File: config.mk
export PLATFORM = ihp-sg13g2
export DESIGN_NAME = matrix_stream_out
export DESIGN_NICKNAME = d
export VERILOG_FILES = /design/src/rtl/matrix_pkg.sv /design/src/rtl/matrix_index_counter.sv /design/src/rtl/matrix_stream_out.sv
export SDC_FILE = /design/constraint.sdc
export NUM_CORES = 1
export LEC_CHECK = 0
export ABC_AREA = 0
export BUFFER_PORTS_ARGS = -buffer_cell sg13g2_buf_4
export CAP_MARGIN = 20
export CORE_ASPECT_RATIO = 0.8
export CORE_MARGIN = 20
export CORE_UTILIZATION = 45
export DETAILED_ROUTE_END_ITERATION = 7
export PLACE_DENSITY = 0.64
export SYNTH_ARGS = -nofsm -noshare
export SYNTH_HDL_FRONTEND = slang
export SYNTH_SLANG_ARGS = --single-unit
File: constraint.sdc
create_clock -name clk -period 4.47 [get_ports clk]
set_clock_uncertainty 0.1 [all_clocks]
set_input_delay 0.447 -clock clk [delete_from_list [all_inputs] [get_ports clk]]
set_output_delay 0.447 -clock clk [all_outputs]
set_load 0.05 [all_outputs]
File: src/rtl/matrix_pkg.sv
// matrix_pkg: shared definitions for the packed 5x5 matrix bus.
// Contents:
//   ELEM_W, MAX_DIM, MAT_SLOT_W - geometry of one packed matrix slot
//   IDX_W                       - width of the row/column indices and m/n
//   state_t                     - stream FSM states (ST_SEP only with MATRIX_STREAM_SEP_EN)
//   elem_index()                - flat element index r*dim + c
package matrix_pkg;

  localparam int ELEM_W     = 8;
  localparam int MAX_DIM    = 5;
  localparam int MAT_SLOT_W = MAX_DIM * MAX_DIM * ELEM_W;
  localparam int IDX_W      = 3;

`ifdef MATRIX_STREAM_SEP_EN
  typedef enum logic [1:0] {
    ST_IDLE = 2'd0,
    ST_SEND = 2'd1,
    ST_SEP  = 2'd2,
    ST_DONE = 2'd3
  } state_t;
`else
  typedef enum logic [1:0] {
    ST_IDLE = 2'd0,
    ST_SEND = 2'd1,
    ST_DONE = 2'd3
  } state_t;
`endif

  // Element (r,c) sits at slot position r*dim + c.
  function automatic int unsigned elem_index(input logic [IDX_W-1:0] r,
                                             input logic [IDX_W-1:0] c,
                                             input int unsigned dim);
    return 32'(r) * dim + 32'(c);
  endfunction

endpackage

File: src/rtl/matrix_index_counter.sv
// matrix_index_counter: row-major row/column walker for an m x n matrix.
// Ports:
//   clk, reset         - clock, synchronous active-high reset
//   clear              - restart at (0,0)
//   advance            - step to the next element (wraps col at n-1, row at m-1)
//   m_lim, n_lim       - active row/column counts (1..MAX_DIM)
//   row, col           - current indices
//   row_next, col_next - indices after the next advance
//   col_last, row_last - current position is at column n-1 / row m-1
//   next_col_last, next_row_last - same flags for the next position
module matrix_index_counter
  import matrix_pkg::*;
(
  input  logic             clk,
  input  logic             reset,
  input  logic             clear,
  input  logic             advance,
  input  logic [IDX_W-1:0] m_lim,
  input  logic [IDX_W-1:0] n_lim,
  output logic [IDX_W-1:0] row,
  output logic [IDX_W-1:0] col,
  output logic [IDX_W-1:0] row_next,
  output logic [IDX_W-1:0] col_next,
  output logic             col_last,
  output logic             row_last,
  output logic             next_col_last,
  output logic             next_row_last
);

  logic [IDX_W-1:0] row_reg;
  logic [IDX_W-1:0] col_reg;

  assign row      = row_reg;
  assign col      = col_reg;
  assign col_last = (col_reg == n_lim - IDX_W'(1));
  assign row_last = (row_reg == m_lim - IDX_W'(1));

  // Wrapping keeps both indices inside the active m x n window.
  always_comb begin
    col_next = col_reg + IDX_W'(1);
    row_next = row_reg;
    if (col_last) begin
      col_next = '0;
      row_next = row_last ? '0 : row_reg + IDX_W'(1);
    end
  end

  assign next_col_last = (col_next == n_lim - IDX_W'(1));
  assign next_row_last = (row_next == m_lim - IDX_W'(1));

  always_ff @(posedge clk) begin
    if (reset || clear) begin
      row_reg <= '0;
      col_reg <= '0;
    end else if (advance) begin
      row_reg <= row_next;
      col_reg <= col_next;
    end
  end

endmodule

File: src/rtl/matrix_stream_out.sv
// matrix_stream_out: snapshots one packed matrix on start and streams its
// m x n active elements in row-major order over a valid/ready handshake.
// Optional feature macro: MATRIX_STREAM_SEP_EN inserts one separator beat
// (elem_sep=1, data 0) between rows; without it elem_sep is tied low.
// Ports:
//   clk, reset            - clock, synchronous active-high reset
//   start, m, n           - stream request and matrix dimensions (1..MAX_DIM)
//   src_valid, matrix_in  - upstream valid and packed matrix
//   elem_data/valid/ready - element beat handshake
//   elem_eol, elem_last   - beat ends a row / ends the matrix
//   elem_sep              - beat is a row separator
//   busy, done, error     - status: streaming, one-cycle completion, rejected start
module matrix_stream_out
  import matrix_pkg::*;
#(
  parameter int ELEM_W  = 8,
  parameter int MAX_DIM = 5
) (
  input  logic                              clk,
  input  logic                              reset,
  input  logic                              start,
  input  logic [IDX_W-1:0]                  m,
  input  logic [IDX_W-1:0]                  n,
  input  logic                              src_valid,
  input  logic [MAX_DIM*MAX_DIM*ELEM_W-1:0] matrix_in,
  output logic [ELEM_W-1:0]                 elem_data,
  output logic                              elem_valid,
  input  logic                              elem_ready,
  output logic                              elem_eol,
  output logic                              elem_last,
  output logic                              elem_sep,
  output logic                              busy,
  output logic                              done,
  output logic                              error
);

  localparam int SLOT_W = MAX_DIM * MAX_DIM * ELEM_W;

  state_t             state_reg;
  logic [SLOT_W-1:0]  snap_reg;
  logic [IDX_W-1:0]   m_reg;
  logic [IDX_W-1:0]   n_reg;
  logic [ELEM_W-1:0]  data_reg;
  logic               valid_reg;
  logic               eol_reg;
  logic               last_reg;
  logic               busy_reg;
  logic               done_reg;
  logic               error_reg;

  logic [IDX_W-1:0]   row, col, row_next, col_next;
  logic               col_last, row_last, next_col_last, next_row_last;
  logic               start_ok;
  logic               accept;
  logic [ELEM_W-1:0]  next_elem;

  assign start_ok = src_valid && (m != '0) && (n != '0) &&
                    (32'(m) <= MAX_DIM) && (32'(n) <= MAX_DIM);
  assign accept   = (state_reg == ST_IDLE) && start && start_ok;

  matrix_index_counter u_index (
    .clk           (clk),
    .reset         (reset),
    .clear         (accept),
    .advance       ((state_reg == ST_SEND) && elem_ready),
    .m_lim         (m_reg),
    .n_lim         (n_reg),
    .row           (row),
    .col           (col),
    .row_next      (row_next),
    .col_next      (col_next),
    .col_last      (col_last),
    .row_last      (row_last),
    .next_col_last (next_col_last),
    .next_row_last (next_row_last)
  );

  // Outputs are registered, so the beat after a transfer is looked up at
  // the counter's next position.
  assign next_elem = snap_reg[elem_index(row_next, col_next, MAX_DIM) * ELEM_W +: ELEM_W];

`ifdef MATRIX_STREAM_SEP_EN
  logic              sep_reg;
  logic [ELEM_W-1:0] cur_elem;
  // In SEP the counter already points at the first element of the next row.
  assign cur_elem = snap_reg[elem_index(row, col, MAX_DIM) * ELEM_W +: ELEM_W];
  assign elem_sep = sep_reg;
`else
  assign elem_sep = 1'b0;
`endif

  always_ff @(posedge clk) begin
    if (reset) begin
      state_reg <= ST_IDLE;
      m_reg     <= '0;
      n_reg     <= '0;
      data_reg  <= '0;
      valid_reg <= 1'b0;
      eol_reg   <= 1'b0;
      last_reg  <= 1'b0;
      busy_reg  <= 1'b0;
      done_reg  <= 1'b0;
      error_reg <= 1'b0;
`ifdef MATRIX_STREAM_SEP_EN
      sep_reg   <= 1'b0;
`endif
    end else begin
      done_reg  <= 1'b0;
      error_reg <= 1'b0;
      case (state_reg)
        ST_IDLE: begin
          if (start) begin
            if (start_ok) begin
              snap_reg  <= matrix_in;
              m_reg     <= m;
              n_reg     <= n;
              data_reg  <= matrix_in[ELEM_W-1:0];
              eol_reg   <= (n == IDX_W'(1));
              last_reg  <= (m == IDX_W'(1)) && (n == IDX_W'(1));
              valid_reg <= 1'b1;
              busy_reg  <= 1'b1;
              state_reg <= ST_SEND;
            end else begin
              error_reg <= 1'b1;
            end
          end
        end
        ST_SEND: begin
          if (elem_ready) begin
            if (col_last && row_last) begin
              data_reg  <= '0;
              valid_reg <= 1'b0;
              eol_reg   <= 1'b0;
              last_reg  <= 1'b0;
              busy_reg  <= 1'b0;
              done_reg  <= 1'b1;
              state_reg <= ST_DONE;
            end else begin
`ifdef MATRIX_STREAM_SEP_EN
              if (col_last) begin
                data_reg  <= '0;
                eol_reg   <= 1'b0;
                last_reg  <= 1'b0;
                sep_reg   <= 1'b1;
                state_reg <= ST_SEP;
              end else begin
                data_reg <= next_elem;
                eol_reg  <= next_col_last;
                last_reg <= next_col_last && next_row_last;
              end
`else
              data_reg <= next_elem;
              eol_reg  <= next_col_last;
              last_reg <= next_col_last && next_row_last;
`endif
            end
          end
        end
`ifdef MATRIX_STREAM_SEP_EN
        ST_SEP: begin
          if (elem_ready) begin
            sep_reg   <= 1'b0;
            data_reg  <= cur_elem;
            eol_reg   <= col_last;
            last_reg  <= col_last && row_last;
            state_reg <= ST_SEND;
          end
        end
`endif
        ST_DONE: begin
          state_reg <= ST_IDLE;
        end
        default: begin
          state_reg <= ST_IDLE;
        end
      endcase
    end
  end

  assign elem_data  = data_reg;
  assign elem_valid = valid_reg;
  assign elem_eol   = eol_reg;
  assign elem_last  = last_reg;
  assign busy       = busy_reg;
  assign done       = done_reg;
  assign error      = error_reg;

endmodule

# Word level (Yosys, flattened, before mapping)
# Cells that the tools add are included.
# classes
n_addsub	5
mul	1
order_cmp	2
n_eq_ne	11
shift	1
mux	30
n_bitwise	5
n_reduce_logical	22
# ops
operator	count
$shiftx 200x11->8	1
$mux 8	4
$pmux 8 s2	1
$mux 1	14
$eq 3x3->1	4
$reduce_and 4->1	3
$logic_and 1x1->1	10
$mux 3	3
$mux 2	4
$add 6x3->7	1
$add 3x1->3 const B	2
$eq 3x1->1 const B	2
$le 3x3->1 const B	2
$mul 3x3->6 const B	1
$ne 2x2->1 const B	3
$pmux 1 s2	3
$reduce_bool 3->1	2
$reduce_or 3->1	2
$sub 3x1->3 const B	2
$not 1->1	5
$reduce_and 5->1	1
$pmux 2 s2	1
$reduce_and 3->1	1
$eq 2x1->1 const B	1
other kinds (4)	4
# word_totals
register_bits	227
output_inout_bits	15

# Logic depth before layout (Yosys ltp)
# Gate-level depths: netlist of the first run.
# depth
word_depth	10
depth_mapped	18

# Modules after synthesis
# A second synthesis of the first run with hierarchy kept.
# hier_totals
hier_cells	897
area_unflattened_um2	21217.7
# modules_own_cells
module	instances	cells_per_inst	area_per_inst_um2	seq_area_each_um2
matrix_stream_out	1	805	20065.6	10826.5
matrix_index_counter	1	92	1152.1	293.9

# Worst setup path after synthesis of the first run
# No wires, ideal clock.
# synth_path
path_kind	reg2reg
from	reg u_index.col_reg[2], in the netlist u_index.col[2]
to	reg data_reg[3], in the netlist elem_data[3]
setup_ps	117
arrival_ps	1896
setup_slack_ps	2357
stages_incl_launch_ff	16
n_path_buf	4
synth_period_minus_slack_ps	2113
path_cell_list	dfrbpq_1 -> buf_16 -> xor2_1 -> a21oi_2 -> a21o_1 -> a21o_1 -> a221oi_1 -> buf_4 -> and3_1 -> buf_8 -> nor2_2 -> buf_8 -> a221oi_1 -> nand4_1 -> a221oi_1 -> a21o_1
# synth_via
elab_chain_len	8
word_cells_on_any_way	11
classes_between	add/sub: 2; mul: 1; eq/ne: 1; shift: 1; mux: 5; reduce/logical: 1
# synth_rtl
item	line	source
start, declared	matrix_index_counter.sv:31	logic [IDX_W-1:0] col_reg;
start signal, assigned	matrix_index_counter.sv:57	col_reg <= col_next;
$eq 3x3->1	matrix_index_counter.sv:35	assign col_last = (col_reg == n_lim - IDX_W'(1));
$mux 3	matrix_index_counter.sv:42	if (col_last) begin
$mul 3x3->6	matrix_pkg.sv:33	return 32'(r) * dim + 32'(c);
$add 6x3->7	matrix_pkg.sv:33	
$shiftx 200x11->8	matrix_stream_out.sv:80	assign next_elem = snap_reg[elem_index(row_next, col_next, MAX_DIM) * ELEM_W +: ELEM_W];
$mux 8 *	matrix_stream_out.sv:130	if (col_last && row_last) begin
$mux 8 *	matrix_stream_out.sv:129	if (elem_ready) begin
$pmux 8 s2 *	matrix_stream_out.sv:110	case (state_reg)
end signal, assigned	matrix_stream_out.sv:117	data_reg <= matrix_in[ELEM_W-1:0];
end signal, assigned	matrix_stream_out.sv:152	data_reg <= next_elem;
end, declared	matrix_stream_out.sv:43	logic [ELEM_W-1:0] data_reg;
# Every way passes the cells marked *; elsewhere a longest branch is shown, timed or not. The select of a mux whose other input is x is not followed.
# A chain may end at the register's enable or synchronous reset.

# Worst setup path in the final report of the first run
# layout_path
from	reg n_reg[0]
to	reg data_reg[1], in the netlist elem_data[1]
# layout_via
elab_chain_len	9
word_cells_on_any_way	11
classes_between	add/sub: 2; mul: 1; eq/ne: 1; shift: 1; mux: 5; reduce/logical: 1
# layout_rtl
item	line	source
start, declared	matrix_stream_out.sv:42	logic [IDX_W-1:0] n_reg;
start signal, assigned	matrix_stream_out.sv:116	n_reg <= n;
$sub 3x1->3 *	matrix_index_counter.sv:35	
$eq 3x3->1 *	matrix_index_counter.sv:35	
$mux 3	matrix_index_counter.sv:42	
$mul 3x3->6	matrix_pkg.sv:33	
$add 6x3->7	matrix_pkg.sv:33	
$shiftx 200x11->8	matrix_stream_out.sv:80	
$mux 8 *	matrix_stream_out.sv:130	
$mux 8 *	matrix_stream_out.sv:129	
$pmux 8 s2 *	matrix_stream_out.sv:110	
# Marks and branches as above.

==> results_dict.tcl, run 1 <==
set metrics [dict create \
    drv_cap 0 \
    holdPathStages 2 \
    clk_latency_ps 300 \
    critPathArrivalTime_ps 3470 \
    peakVddDrop_uv 2390 \
    final_hold_viol_count 0 \
    clock-sinks 227 \
    cts.htree.levels 3 \
    fin_ws_ps 1070 \
    layout.nets 1876 \
    synth_area_leaders "dfrbpq_1 (50%), mux2_1 (18%), o21ai_1 (3.4%)" \
    diodes 0 \
    min_from "u_index.col[1]$_SDFFE_PP0P_" \
    ys_seq_area_frac 0.499 \
    post-dp-hpwl_mm 44.3 \
    gp_congestion 0.570 \
    cts_resized 0 \
    route.final.wire_length_mm 53.4 \
    post_drt_wl_per_cell_um 32.0 \
    portBuffers 224 \
    tns_ps 0 \
    ys_ff_latch 227 \
    ff2ff_path_depth 16 \
    fin_crit_sh 0.761 \
    yosys.area.top_type_share 0.499 \
    tightest_slew_ps 922 \
    grt_max_degree 9 \
    layout-drive-gt1-share 0.173 \
    cp-end-kind "register" \
    slowest_delay_ps 340 \
    slew_headroom 0.632 \
    num_io_pins 226 \
    hold_path.class "reg2reg" \
    num_rows 51 \
    die_h_um 239 \
    start_kind "register" \
    cts_setup_buffers 0 \
    ys_types 38 \
    viasPerCell 5.69 \
    status "complete, no violations" \
    fmax_mhz 294 \
    power.leakage_nw 1420 \
    critPathSlowestCell "nand4_1" \
    syn-cell-area_sq_mm 0.0223 \
    hold_ws_ps 201 \
    clk_pin_slew_worst_paths_ps 30 \
    crit_type "reg2reg" \
    largest_register_ffs 200 \
    grtUsageTotal 0.0997 \
    rsz0062_at_grt "false" \
    firstDrtPassIters 4 \
    yosysWarnings 1 \
    drv_fanout 0 \
    crit_top_cell "buf_1" \
    clk_path_buf_depth 3 \
    hold_path_end "u_index.col[1]$_SDFFE_PP0P_" \
    crit_fanout 8 \
    grt_pass1_vias 10360 \
    min_period_ps 3400 \
    cts_root_buf "buf_8" \
    numCtsBuffers 38 \
    worstPathRequired_ps 4530 \
    hold_buffers 0 \
    synth_top_area_cell "dfrbpq_1" \
    r2r-start "n_reg[0]$_SDFFE_PP0P_" \
    drv_slew 0 \
    drt_iter0_markers 467 \
    rrSetupSlack_ps 1070 \
    start_util 0.466 \
    netlist_instances 1164 \
    num_vias 9485 \
    cp_cell_sequence "buf_1 > mux2_1 > nand4_1 > nand4_1 > and2_1 > a221oi_1 > buf_1 > nand3_1 > nand2_1 > buf_1 > buf_1 > buf_1 > mux2_1 > nor2_1 > a21oi_1 > a221oi_1" \
    drc_errors 0 \
    core_area_sq_mm 0.0478 \
    avgSynthCellArea_sq_um 19.1 \
    finalSetupViolCount 0 \
    grt_pass1_wl_mm 77.9 \
    r2r-end "elem_data[1]$_SDFFE_PP0P_" \
    powerDensity_mw_per_mm2 222 \
    num_tap_cells 0 \
    antenna_found_initial 0 \
    nFillCells 2502 \
    die-area_sq_mm 0.0690 \
    area_delta_synth_final_pct 26.9 \
    die_w_um 289 \
    grt_remaining_overflow 0 \
    dp_slack_ps 1130 \
    drtAntennaViolNets 0 \
    cts_tree "done" \
]
-- report_power, final --
group | internal (mW) | switching, mW
sequential | 3.39 | 0.190
clock | 1.22 | 0.640
combinational | 0.474 | 0.350
-- cells by family (layout without fill, tap and decap cells) --
logic type | count (synthesis) | after routing | share of synthesized area
flip-flops | 227 | 227 | 0.499
other | 2 | 228 | 0.000652
AO/OA/AOI/OAI | 199 | 199 | 0.0966
XOR/XNOR | 16 | 16 | 0.0104
buffers and inverters | 142 | 419 | 0.0743
multiplexers | 217 | 217 | 0.177
AND/OR/NAND/NOR | 361 | 361 | 0.142
-- area by class of cell --
| cell class | count | area, sq um | share of cell area |
|---|---|---|---|
| clock buffer | 42 | 1710 | 0.0605 |
| inverter | 43 | 234 | 0.00828 |
| multi-input combinational | 793 | 9490 | 0.336 |
| sequential | 227 | 11100 | 0.393 |
| tie | 228 | 1650 | 0.0586 |
| timing repair buffer | 334 | 4050 | 0.143 |
-- critical path: cells and delay by family (launching register included) --
kind / cells / cell delay [ps]
flops: 1 / 230
buf+inv: 5 / 990
simple gates: 6 / 1180
compound gates: 3 / 360
mux: 2 / 410
-- synth_stat cells --
| master | instances |
|---|---|
| nor2_1 | 87 |
| or2_1 | 3 |
| a21o_1 | 23 |
| buf_4 | 17 |
| xor2_1 | 6 |
| buf_2 | 13 |
| or2_2 | 1 |
| buf_1 | 39 |
| mux2_2 | 1 |
| buf_16 | 3 |
| and2_1 | 16 |
| a21oi_2 | 7 |
| nand2_1 | 69 |
| nor4_1 | 22 |
| buf_8 | 27 |
| mux2_1 | 216 |
| nor2_2 | 4 |
| a221oi_1 | 36 |
| nand4_1 | 11 |
| dfrbpq_1 | 227 |
| nor3_2 | 2 |
| xnor2_1 | 10 |
| o21ai_1 | 84 |
| nand2_2 | 4 |
| and3_1 | 4 |
| nand3_1 | 40 |
| tielo | 1 |
| a22oi_1 | 17 |
| nor2b_1 | 18 |
| nor3_1 | 36 |
| or4_1 | 5 |
| a21oi_1 | 32 |
| nand3b_1 | 8 |
| tiehi | 1 |
| inv_1 | 43 |
| nand2b_1 | 29 |
| or4_2 | 1 |
| or3_1 | 1 |
-- cell usage in the layout, fill, tap and decap left out, drive strengths merged, types with 17 or more instances in the layout --
master  instances
a21o           23
o21ai          84
a221oi         36
nand3          40
nor4           22
inv            43
nand2          73
nor3           38
nor2           91
nor2b          18
nand2b         29
buf           376
mux2          217
tiehi         227
dfrbpq        227
a22oi          17
a21oi          39
-- through the flow --
| step | power, mW | cell area [sq um] | utilization | cells |
|---|---|---|---|---|
| 3_5_place_dp | 4.43 | 26600 | 0.555 | 1625 |
| 3_3_place_gp | 4.41 | 26600 | 0.555 | 1625 |
| 4_1_cts | 6.28 | 28300 | 0.591 | 1667 |
| 5_1_grt | 6.47 | 28300 | 0.591 | 1667 |
| 6_report | 6.27 | 28300 | 0.591 | 1667 |
| 2_1_floorplan | 4.11 | 23900 | - | 1390 |
-- metal layers --
layer   vias to the layer above  track usage  wire (um)  share of wire
Metal2                     4277        0.220      25600           0.48
Metal4                        2     0.000498        874          0.016
Metal3                      147        0.182      26900           0.50
Metal5                        -            0          3       0.000056
Metal1                     5059            -          -              -
-- how the worst max path moves through the flow --
| stage | slack, ps | start | end |
|---|---|---|---|
| global placement | 1250 | n_reg[0]$_SDFFE_PP0P_ | elem_data[1]$_SDFFE_PP0P_ |
| CTS | 1120 | n_reg[0]$_SDFFE_PP0P_ | elem_data[1]$_SDFFE_PP0P_ |
| global route | 800 | n_reg[0]$_SDFFE_PP0P_ | elem_data[6]$_SDFFE_PP0P_ |
| floorplan | 2360 | u_index.col[2]$_SDFFE_PP0P_ | elem_data[3]$_SDFFE_PP0P_ |
| detailed placement | 1130 | n_reg[0]$_SDFFE_PP0P_ | elem_data[1]$_SDFFE_PP0P_ |
| finish | 1070 | n_reg[0]$_SDFFE_PP0P_ | elem_data[1]$_SDFFE_PP0P_ |
Note: power is estimated with default switching activity, not from simulation.
==> inputs of run 2 (changes only) <==
--- a/config.mk
+++ b/config.mk
@@ -5,14 +5,14 @@
 export SDC_FILE = /design/constraint.sdc
 export NUM_CORES = 1
 export LEC_CHECK = 0
-export ABC_AREA = 0
+export ABC_AREA = 1
 export BUFFER_PORTS_ARGS = -buffer_cell sg13g2_buf_4
 export CAP_MARGIN = 20
 export CORE_ASPECT_RATIO = 0.8
 export CORE_MARGIN = 20
 export CORE_UTILIZATION = 45
 export DETAILED_ROUTE_END_ITERATION = 7
-export PLACE_DENSITY = 0.64
+export PLACE_DENSITY = 0.67
 export SYNTH_ARGS = -nofsm -noshare
 export SYNTH_HDL_FRONTEND = slang
 export SYNTH_SLANG_ARGS = --single-unit
==> constraint.sdc (replaced) <==
create_clock -name clk -period 2.9 [get_ports clk]
set_clock_uncertainty 0.1 [all_clocks]
set_input_delay 0.29 -clock clk [delete_from_list [all_inputs] [get_ports clk]]
set_output_delay 0.29 -clock clk [all_outputs]
set_load 0.05 [all_outputs]
==> run 2 against run 1 <==
  * First-iteration DRC count decreased by 7.9%
  * Non-clock buffer count increased by 29
  * Global-route usage about the same
  * Final cell count increased by 6.7%
  * Routed wire length decreased by 5.6%
  * Clock power increased by 53%
  * Combinational power increased by 79%
  * Maximum frequency increased by 27%
==> results_dict.tcl, run 2 <==
set metrics [dict create \
    synth_top_area_cell "dfrbpq_1" \
    yosys.area_share.simple 0.193 \
    dr_wl_metal4_um 813 \
    route.final.wire_length_mm 50.4 \
    clock-sinks 227 \
    rrSetupSlack_ps 220 \
    ys_seq_area_frac 0.532 \
    layout.nets 1988 \
    post-dp-hpwl_mm 42.0 \
    area_delta_synth_final_pct 33.9 \
    drtAntennaViolNets 0 \
    firstDrtPassIters 5 \
    nFillCells 2349 \
    num_io_pins 226 \
    slew_headroom 0.858 \
    worstPathRequired_ps 2970 \
    synth_compound_area_frac 0.0775 \
    yosysMostFrequentCell "dfrbpq_1" \
    synth_area_leaders "dfrbpq_1 (53%), mux2_1 (13%), nand2_1 (7.1%)" \
    ys_ff_latch 227 \
    crit_type "reg2reg" \
    diodes 0 \
    fin_crit_sh 0.923 \
    hold_path.class "in2reg" \
    die_w_um 281 \
    avgSynthCellArea_sq_um 17.0 \
    ys_types 29 \
    post_drt_wl_per_cell_um 28.3 \
    finalSetupViolCount 0 \
    grt_max_degree 9 \
    grt_pass1_vias 10104 \
    final_util 0.616 \
    layout-drive-gt1-share 0.187 \
    cts_root_buf "buf_8" \
    die_h_um 233 \
    yosysWarnings 1 \
    antenna_found_initial 0 \
    ff_latch_area_sq_mm 0.0111 \
    portBuffers 224 \
    numCtsBuffers 38 \
    num_vias 9444 \
    grt_remaining_overflow 0 \
    powerDensity_mw_per_mm2 353 \
    drv_fanout 0 \
    netlist_instances 1228 \
    critPathTopFamily "simple AND/OR/NAND/NOR gates" \
    gp_congestion 0.567 \
    start_util 0.460 \
    min_period_ps 2680 \
    synthXorXnorAreaFrac 0.0111 \
    clk_path_buf_depth 3 \
    dr.max_layer_used "Metal4" \
    metal2_length_mm 25.6 \
    final_cell_mix "buf_4 (228), dfrbpq_1 (227), tiehi (227), nand2_1 (204), mux2_1 (146)" \
    power.leakage_nw 1290 \
    syn-cell-area_sq_mm 0.0209 \
    start_kind "register" \
    muxShareOfSynthArea 0.127 \
    status "complete, no violations" \
    cts.htree.levels 3 \
    peakVddDrop_uv 6730 \
    mostFrequentLayoutCell "buf_4" \
    tightest_slew_ps 356 \
    drc_errors 0 \
    design_area_sq_mm 0.0280 \
    clk_pin_slew_worst_paths_ps 30 \
    finalPower_mw 9.87 \
    hold_buffers 0 \
    fmax_mhz 374 \
    synth_top_flop_cell "dfrbpq_1" \
    multi_input_area_sq_mm 0.00855 \
    viasPerCell 5.31 \
    cp_num_buf_inv 7 \
    largest_register_ffs 200 \
    post_dp_cell_area_sq_mm 0.0262 \
    cp-end-kind "register" \
    num_rows 50 \
    hold_ws_ps 43.7 \
    critPathSlowestCell "dfrbpq_1" \
    die-area_sq_mm 0.0654 \
    drv_cap 0 \
    clk_latency_ps 300 \
    synth_comb_area_leader "simple AND/OR/NAND/NOR gates" \
    crit_fanout 8 \
    drt_iter0_markers 430 \
    slowest_delay_ps 220 \
    synth_common_cells "dfrbpq_1 (227), nand2_1 (204), mux2_1 (146)" \
    core_area_sq_mm 0.0455 \
    drv_slew 0 \
    critPathArrivalTime_ps 2740 \
    grtUsageTotal 0.0995 \
    num_tap_cells 0 \
    final_hold_viol_count 0 \
    grt_pass1_wl_mm 74.2 \
    cts_tree "done" \
    dr_wl_metal3_mm 24.0 \
    yosys.area.top_type_share 0.532 \
]
-- run 2: report_power, final --
| group | total (mW) | switching (mW) | internal [mW] |
|---|---|---|---|
| registers | 5.56 | 0.268 | 5.29 |
| logic | 1.47 | 0.693 | 0.779 |
| clock network | 2.84 | 0.962 | 1.88 |
-- run 2: layout make-up --
cell class	instances	share of cell area
flip-flops and latches	227	0.397
multi-input cells	830	0.305
repair buffers	363	0.159
clock buffers	42	0.0611
tie cells	228	0.0591
inverters	89	0.0180
-- run 2: worst paths after layout --
kind | from | end | depth (start not counted)
hold reg to reg | snap_reg[61]$_DFFE_PP_ | snap_reg[61]$_DFFE_PP_ | 2
setup / recovery | n_reg[0]$_SDFFE_PP0P_ | elem_data[5]$_SDFFE_PP0P_ | 26
hold / removal | reset | state_reg[1]$_SDFFE_PP0P_ | 2
setup reg to reg | n_reg[0]$_SDFFE_PP0P_ | elem_data[5]$_SDFFE_PP0P_ | 26
-- run 2: metal layers --
metal | GRT usage | vias to the layer above
Metal1 | - | 5145
Metal5 | 0 | -
Metal3 | 0.173 | 148
Metal4 | 0.00133 | 0
Metal2 | 0.230 | 4151
-- run 2: what timing repair did --
action                                  4_1_cts  5_1_grt
gates resized for setup                       0       19
endpoints found under the hold margin         0        0
endpoints found under the setup margin        0        8
setup buffers                                 0        6
-- run 2: logic make-up (layout without fill, tap and decap cells) --
family | Yosys count | count (layout)
DFF | 227 | 227
buffers and inverters | 169 | 494
AOI/OAI and AO/OA | 178 | 178
and+or+nand+nor | 490 | 490
xor gates and xnor gates | 16 | 16
other | 2 | 228
muxes | 146 | 146
-- run 2: stage by stage --
step / cells / TNS (ps) / setup WS, ps
after global routing: 1779 / -7.33 / -6.77
after floorplan: 1454 / 0 / 762
after detailed placement: 1731 / 0 / 72.7
final: 1779 / 0 / 223
after global placement: 1729 / 0 / 158
after CTS: 1773 / 0 / 48.5
==> inputs of run 3 (changes only) <==
==> constraint.sdc (replaced) <==
create_clock -name clk -period 2.9 [get_ports clk]
set_clock_uncertainty 0.1 [all_clocks]
set_input_delay 0.87 -clock clk [delete_from_list [all_inputs] [get_ports clk]]
set_output_delay 0.87 -clock clk [all_outputs]
set_load 0.05 [all_outputs]
==> run 3 against run 2 <==
  * Maximum frequency down 0.69%
  * Via count up 1.0%
  * Sequential share of layout area about the same
  * Largest power group unchanged
==> results_dict.tcl, run 3 (synthesized netlist as in run 2, its figures left out) <==
set metrics [dict create \
    cp-startpoint "n_reg[0]$_SDFFE_PP0P_" \
    grt_remaining_overflow 0 \
    min_period_ps 2700 \
    powerDensity_mw_per_mm2 353 \
    die_h_um 233 \
    tightest_slew_ps 369 \
    grt_max_degree 9 \
    final_cell_mix "buf_4 (230), dfrbpq_1 (227), tiehi (227), nand2_1 (204), mux2_1 (146)" \
    holdPathStages 2 \
    drv_cap 0 \
    grtUsageTotal 0.100 \
    num_io_pins 226 \
    die-area_sq_mm 0.0654 \
    clk_pin_slew_worst_paths_ps 30 \
    multi_input_area_sq_mm 0.00854 \
    drv_slew 0 \
    viasPerCell 5.36 \
    core_area_sq_mm 0.0455 \
    grtUsagemetal4 0 \
    rsz0062_at_grt "true" \
    hold_path_end "snap_reg[176]$_DFFE_PP_" \
    min_from "snap_reg[176]$_DFFE_PP_" \
    drv_fanout 0 \
    num_vias 9542 \
    tns_ps 0 \
    post-dp-hpwl_mm 41.5 \
    nFillCells 2349 \
    r2r-start "n_reg[0]$_SDFFE_PP0P_" \
    cts_tree "done" \
    crit_type "reg2reg" \
    portBuffers 224 \
    cts.htree.levels 3 \
    numCtsBuffers 38 \
    cp-end-kind "register" \
    die_w_um 281 \
    fin_crit_sh 0.930 \
    ff2ff_path_depth 27 \
    finalSetupViolCount 0 \
    clk_path_buf_depth 3 \
    antenna_found_initial 0 \
    cts_root_buf "buf_8" \
    final_hold_viol_count 0 \
    fmax_mhz 371 \
    largest_register_ffs 200 \
    firstDrtPassIters 5 \
    drc_errors 0 \
    grt_pass1_wl_mm 74.6 \
    layout-drive-gt1-share 0.185 \
    top_usage_layer "Metal2" \
    peakVddDrop_uv 10600 \
    start_util 0.460 \
    start_kind "register" \
    crit_fanout 8 \
    num_tap_cells 0 \
    drt_iter0_markers 404 \
    finalPower_mw 9.87 \
    clock-sinks 227 \
    drtAntennaViolNets 0 \
    num_rows 50 \
    hold_buffers 0 \
    grt_pass1_vias 10261 \
    diodes 0 \
    ff_latch_area_sq_mm 0.0111 \
    worstPathRequired_ps 2970 \
    mostFrequentLayoutCell "buf_4" \
    use_metal3 0.173 \
    hold_path.class "reg2reg" \
    metal2_usage 0.234 \
    layout.nets 1990 \
    r2r-end "elem_data[7]$_SDFFE_PP0P_" \
    rrSetupSlack_ps 200 \
    power.leakage_nw 1280 \
    slew_headroom 0.853 \
    area_delta_synth_final_pct 33.9 \
    critPathArrivalTime_ps 2760 \
    gp_congestion 0.572 \
    post_drt_wl_per_cell_um 28.2 \
    route.final.wire_length_mm 50.3 \
    clk_latency_ps 290 \
    status "complete, no violations" \
]
run 3: metrics by stage:
step | std cells | hold slack (ps) | area [sq um] | util | setup WS [ps]
after global placement | 1728 | 193 | 26100 | 0.575 | 201
after floorplan | 1454 | 179 | 22500 | - | 614
after detailed placement | 1728 | 199 | 26100 | 0.575 | 67.6
after CTS | 1770 | 206 | 27800 | 0.612 | 38.4
after global routing | 1781 | 215 | 28000 | 0.616 | -35.1
final | 1781 | 201 | 28000 | 0.616 | 204
run 3: report_power, final:
group / total [mW] / switching [mW] / internal, mW
Clock: 2.84 / 0.961 / 1.88
Combinational: 1.48 / 0.693 / 0.784
Sequential: 5.55 / 0.265 / 5.29
Total: 9.87 / 1.92 / 7.95
run 3: metal layers:
layer   up-vias  wire (um)
Metal2     4247      25500
Metal4        2       1020
Metal3      152      23700
Metal5        -         14
Metal1     5141          -
run 3: final cells by class:
class	count	share of cell area
Sequential cell	227	0.397
Inverter	89	0.0178
Multi-Input combinational cell	830	0.305
Tie cell	228	0.0591
Timing Repair Buffer	365	0.159
Clock buffer	42	0.0611
run 3: how the worst max path moves through the flow:
| stage | to | slack [ps] | cells after the start |
|---|---|---|---|
| 6_report | elem_data[7]$_SDFFE_PP0P_ | 200 | 27 |
| 5_1_grt | elem_data[0]$_SDFFE_PP0P_ | -40 | 28 |
| 4_1_cts | elem_data[3]$_SDFFE_PP0P_ | 40 | 25 |
| 3_5_place_dp | elem_data[3]$_SDFFE_PP0P_ | 70 | 26 |
| 3_3_place_gp | elem_data[3]$_SDFFE_PP0P_ | 200 | 25 |
| 2_1_floorplan | snap_reg[179]$_DFFE_PP_ | 610 | 12 |
run 3: critical path: stages (launching register included):
cell	delay [ps]
dfrbpq_1	220
inv_4	50
nand2_2	80
nand2_2	50
nand2_2	60
nand2_1	50
nand2_2	50
nor2_2	120
buf_1	110
nand2_2	60
nand3_1	70
buf_4	130
inv_1	50
nand2_1	40
nand3_1	120
nand3_1	90
buf_4	130
buf_2	150
buf_2	160
buf_1	140
nand3_1	90
nand3_1	60
nand2_1	60
nor2_1	90
nand2_1	80
nand3_1	50
nand2_1	60
a21oi_1	60
run 3: timing repair:
action,in CTS,in global routing
resized for setup,0,19
endpoints found under the setup margin,0,8
setup buffers,0,12
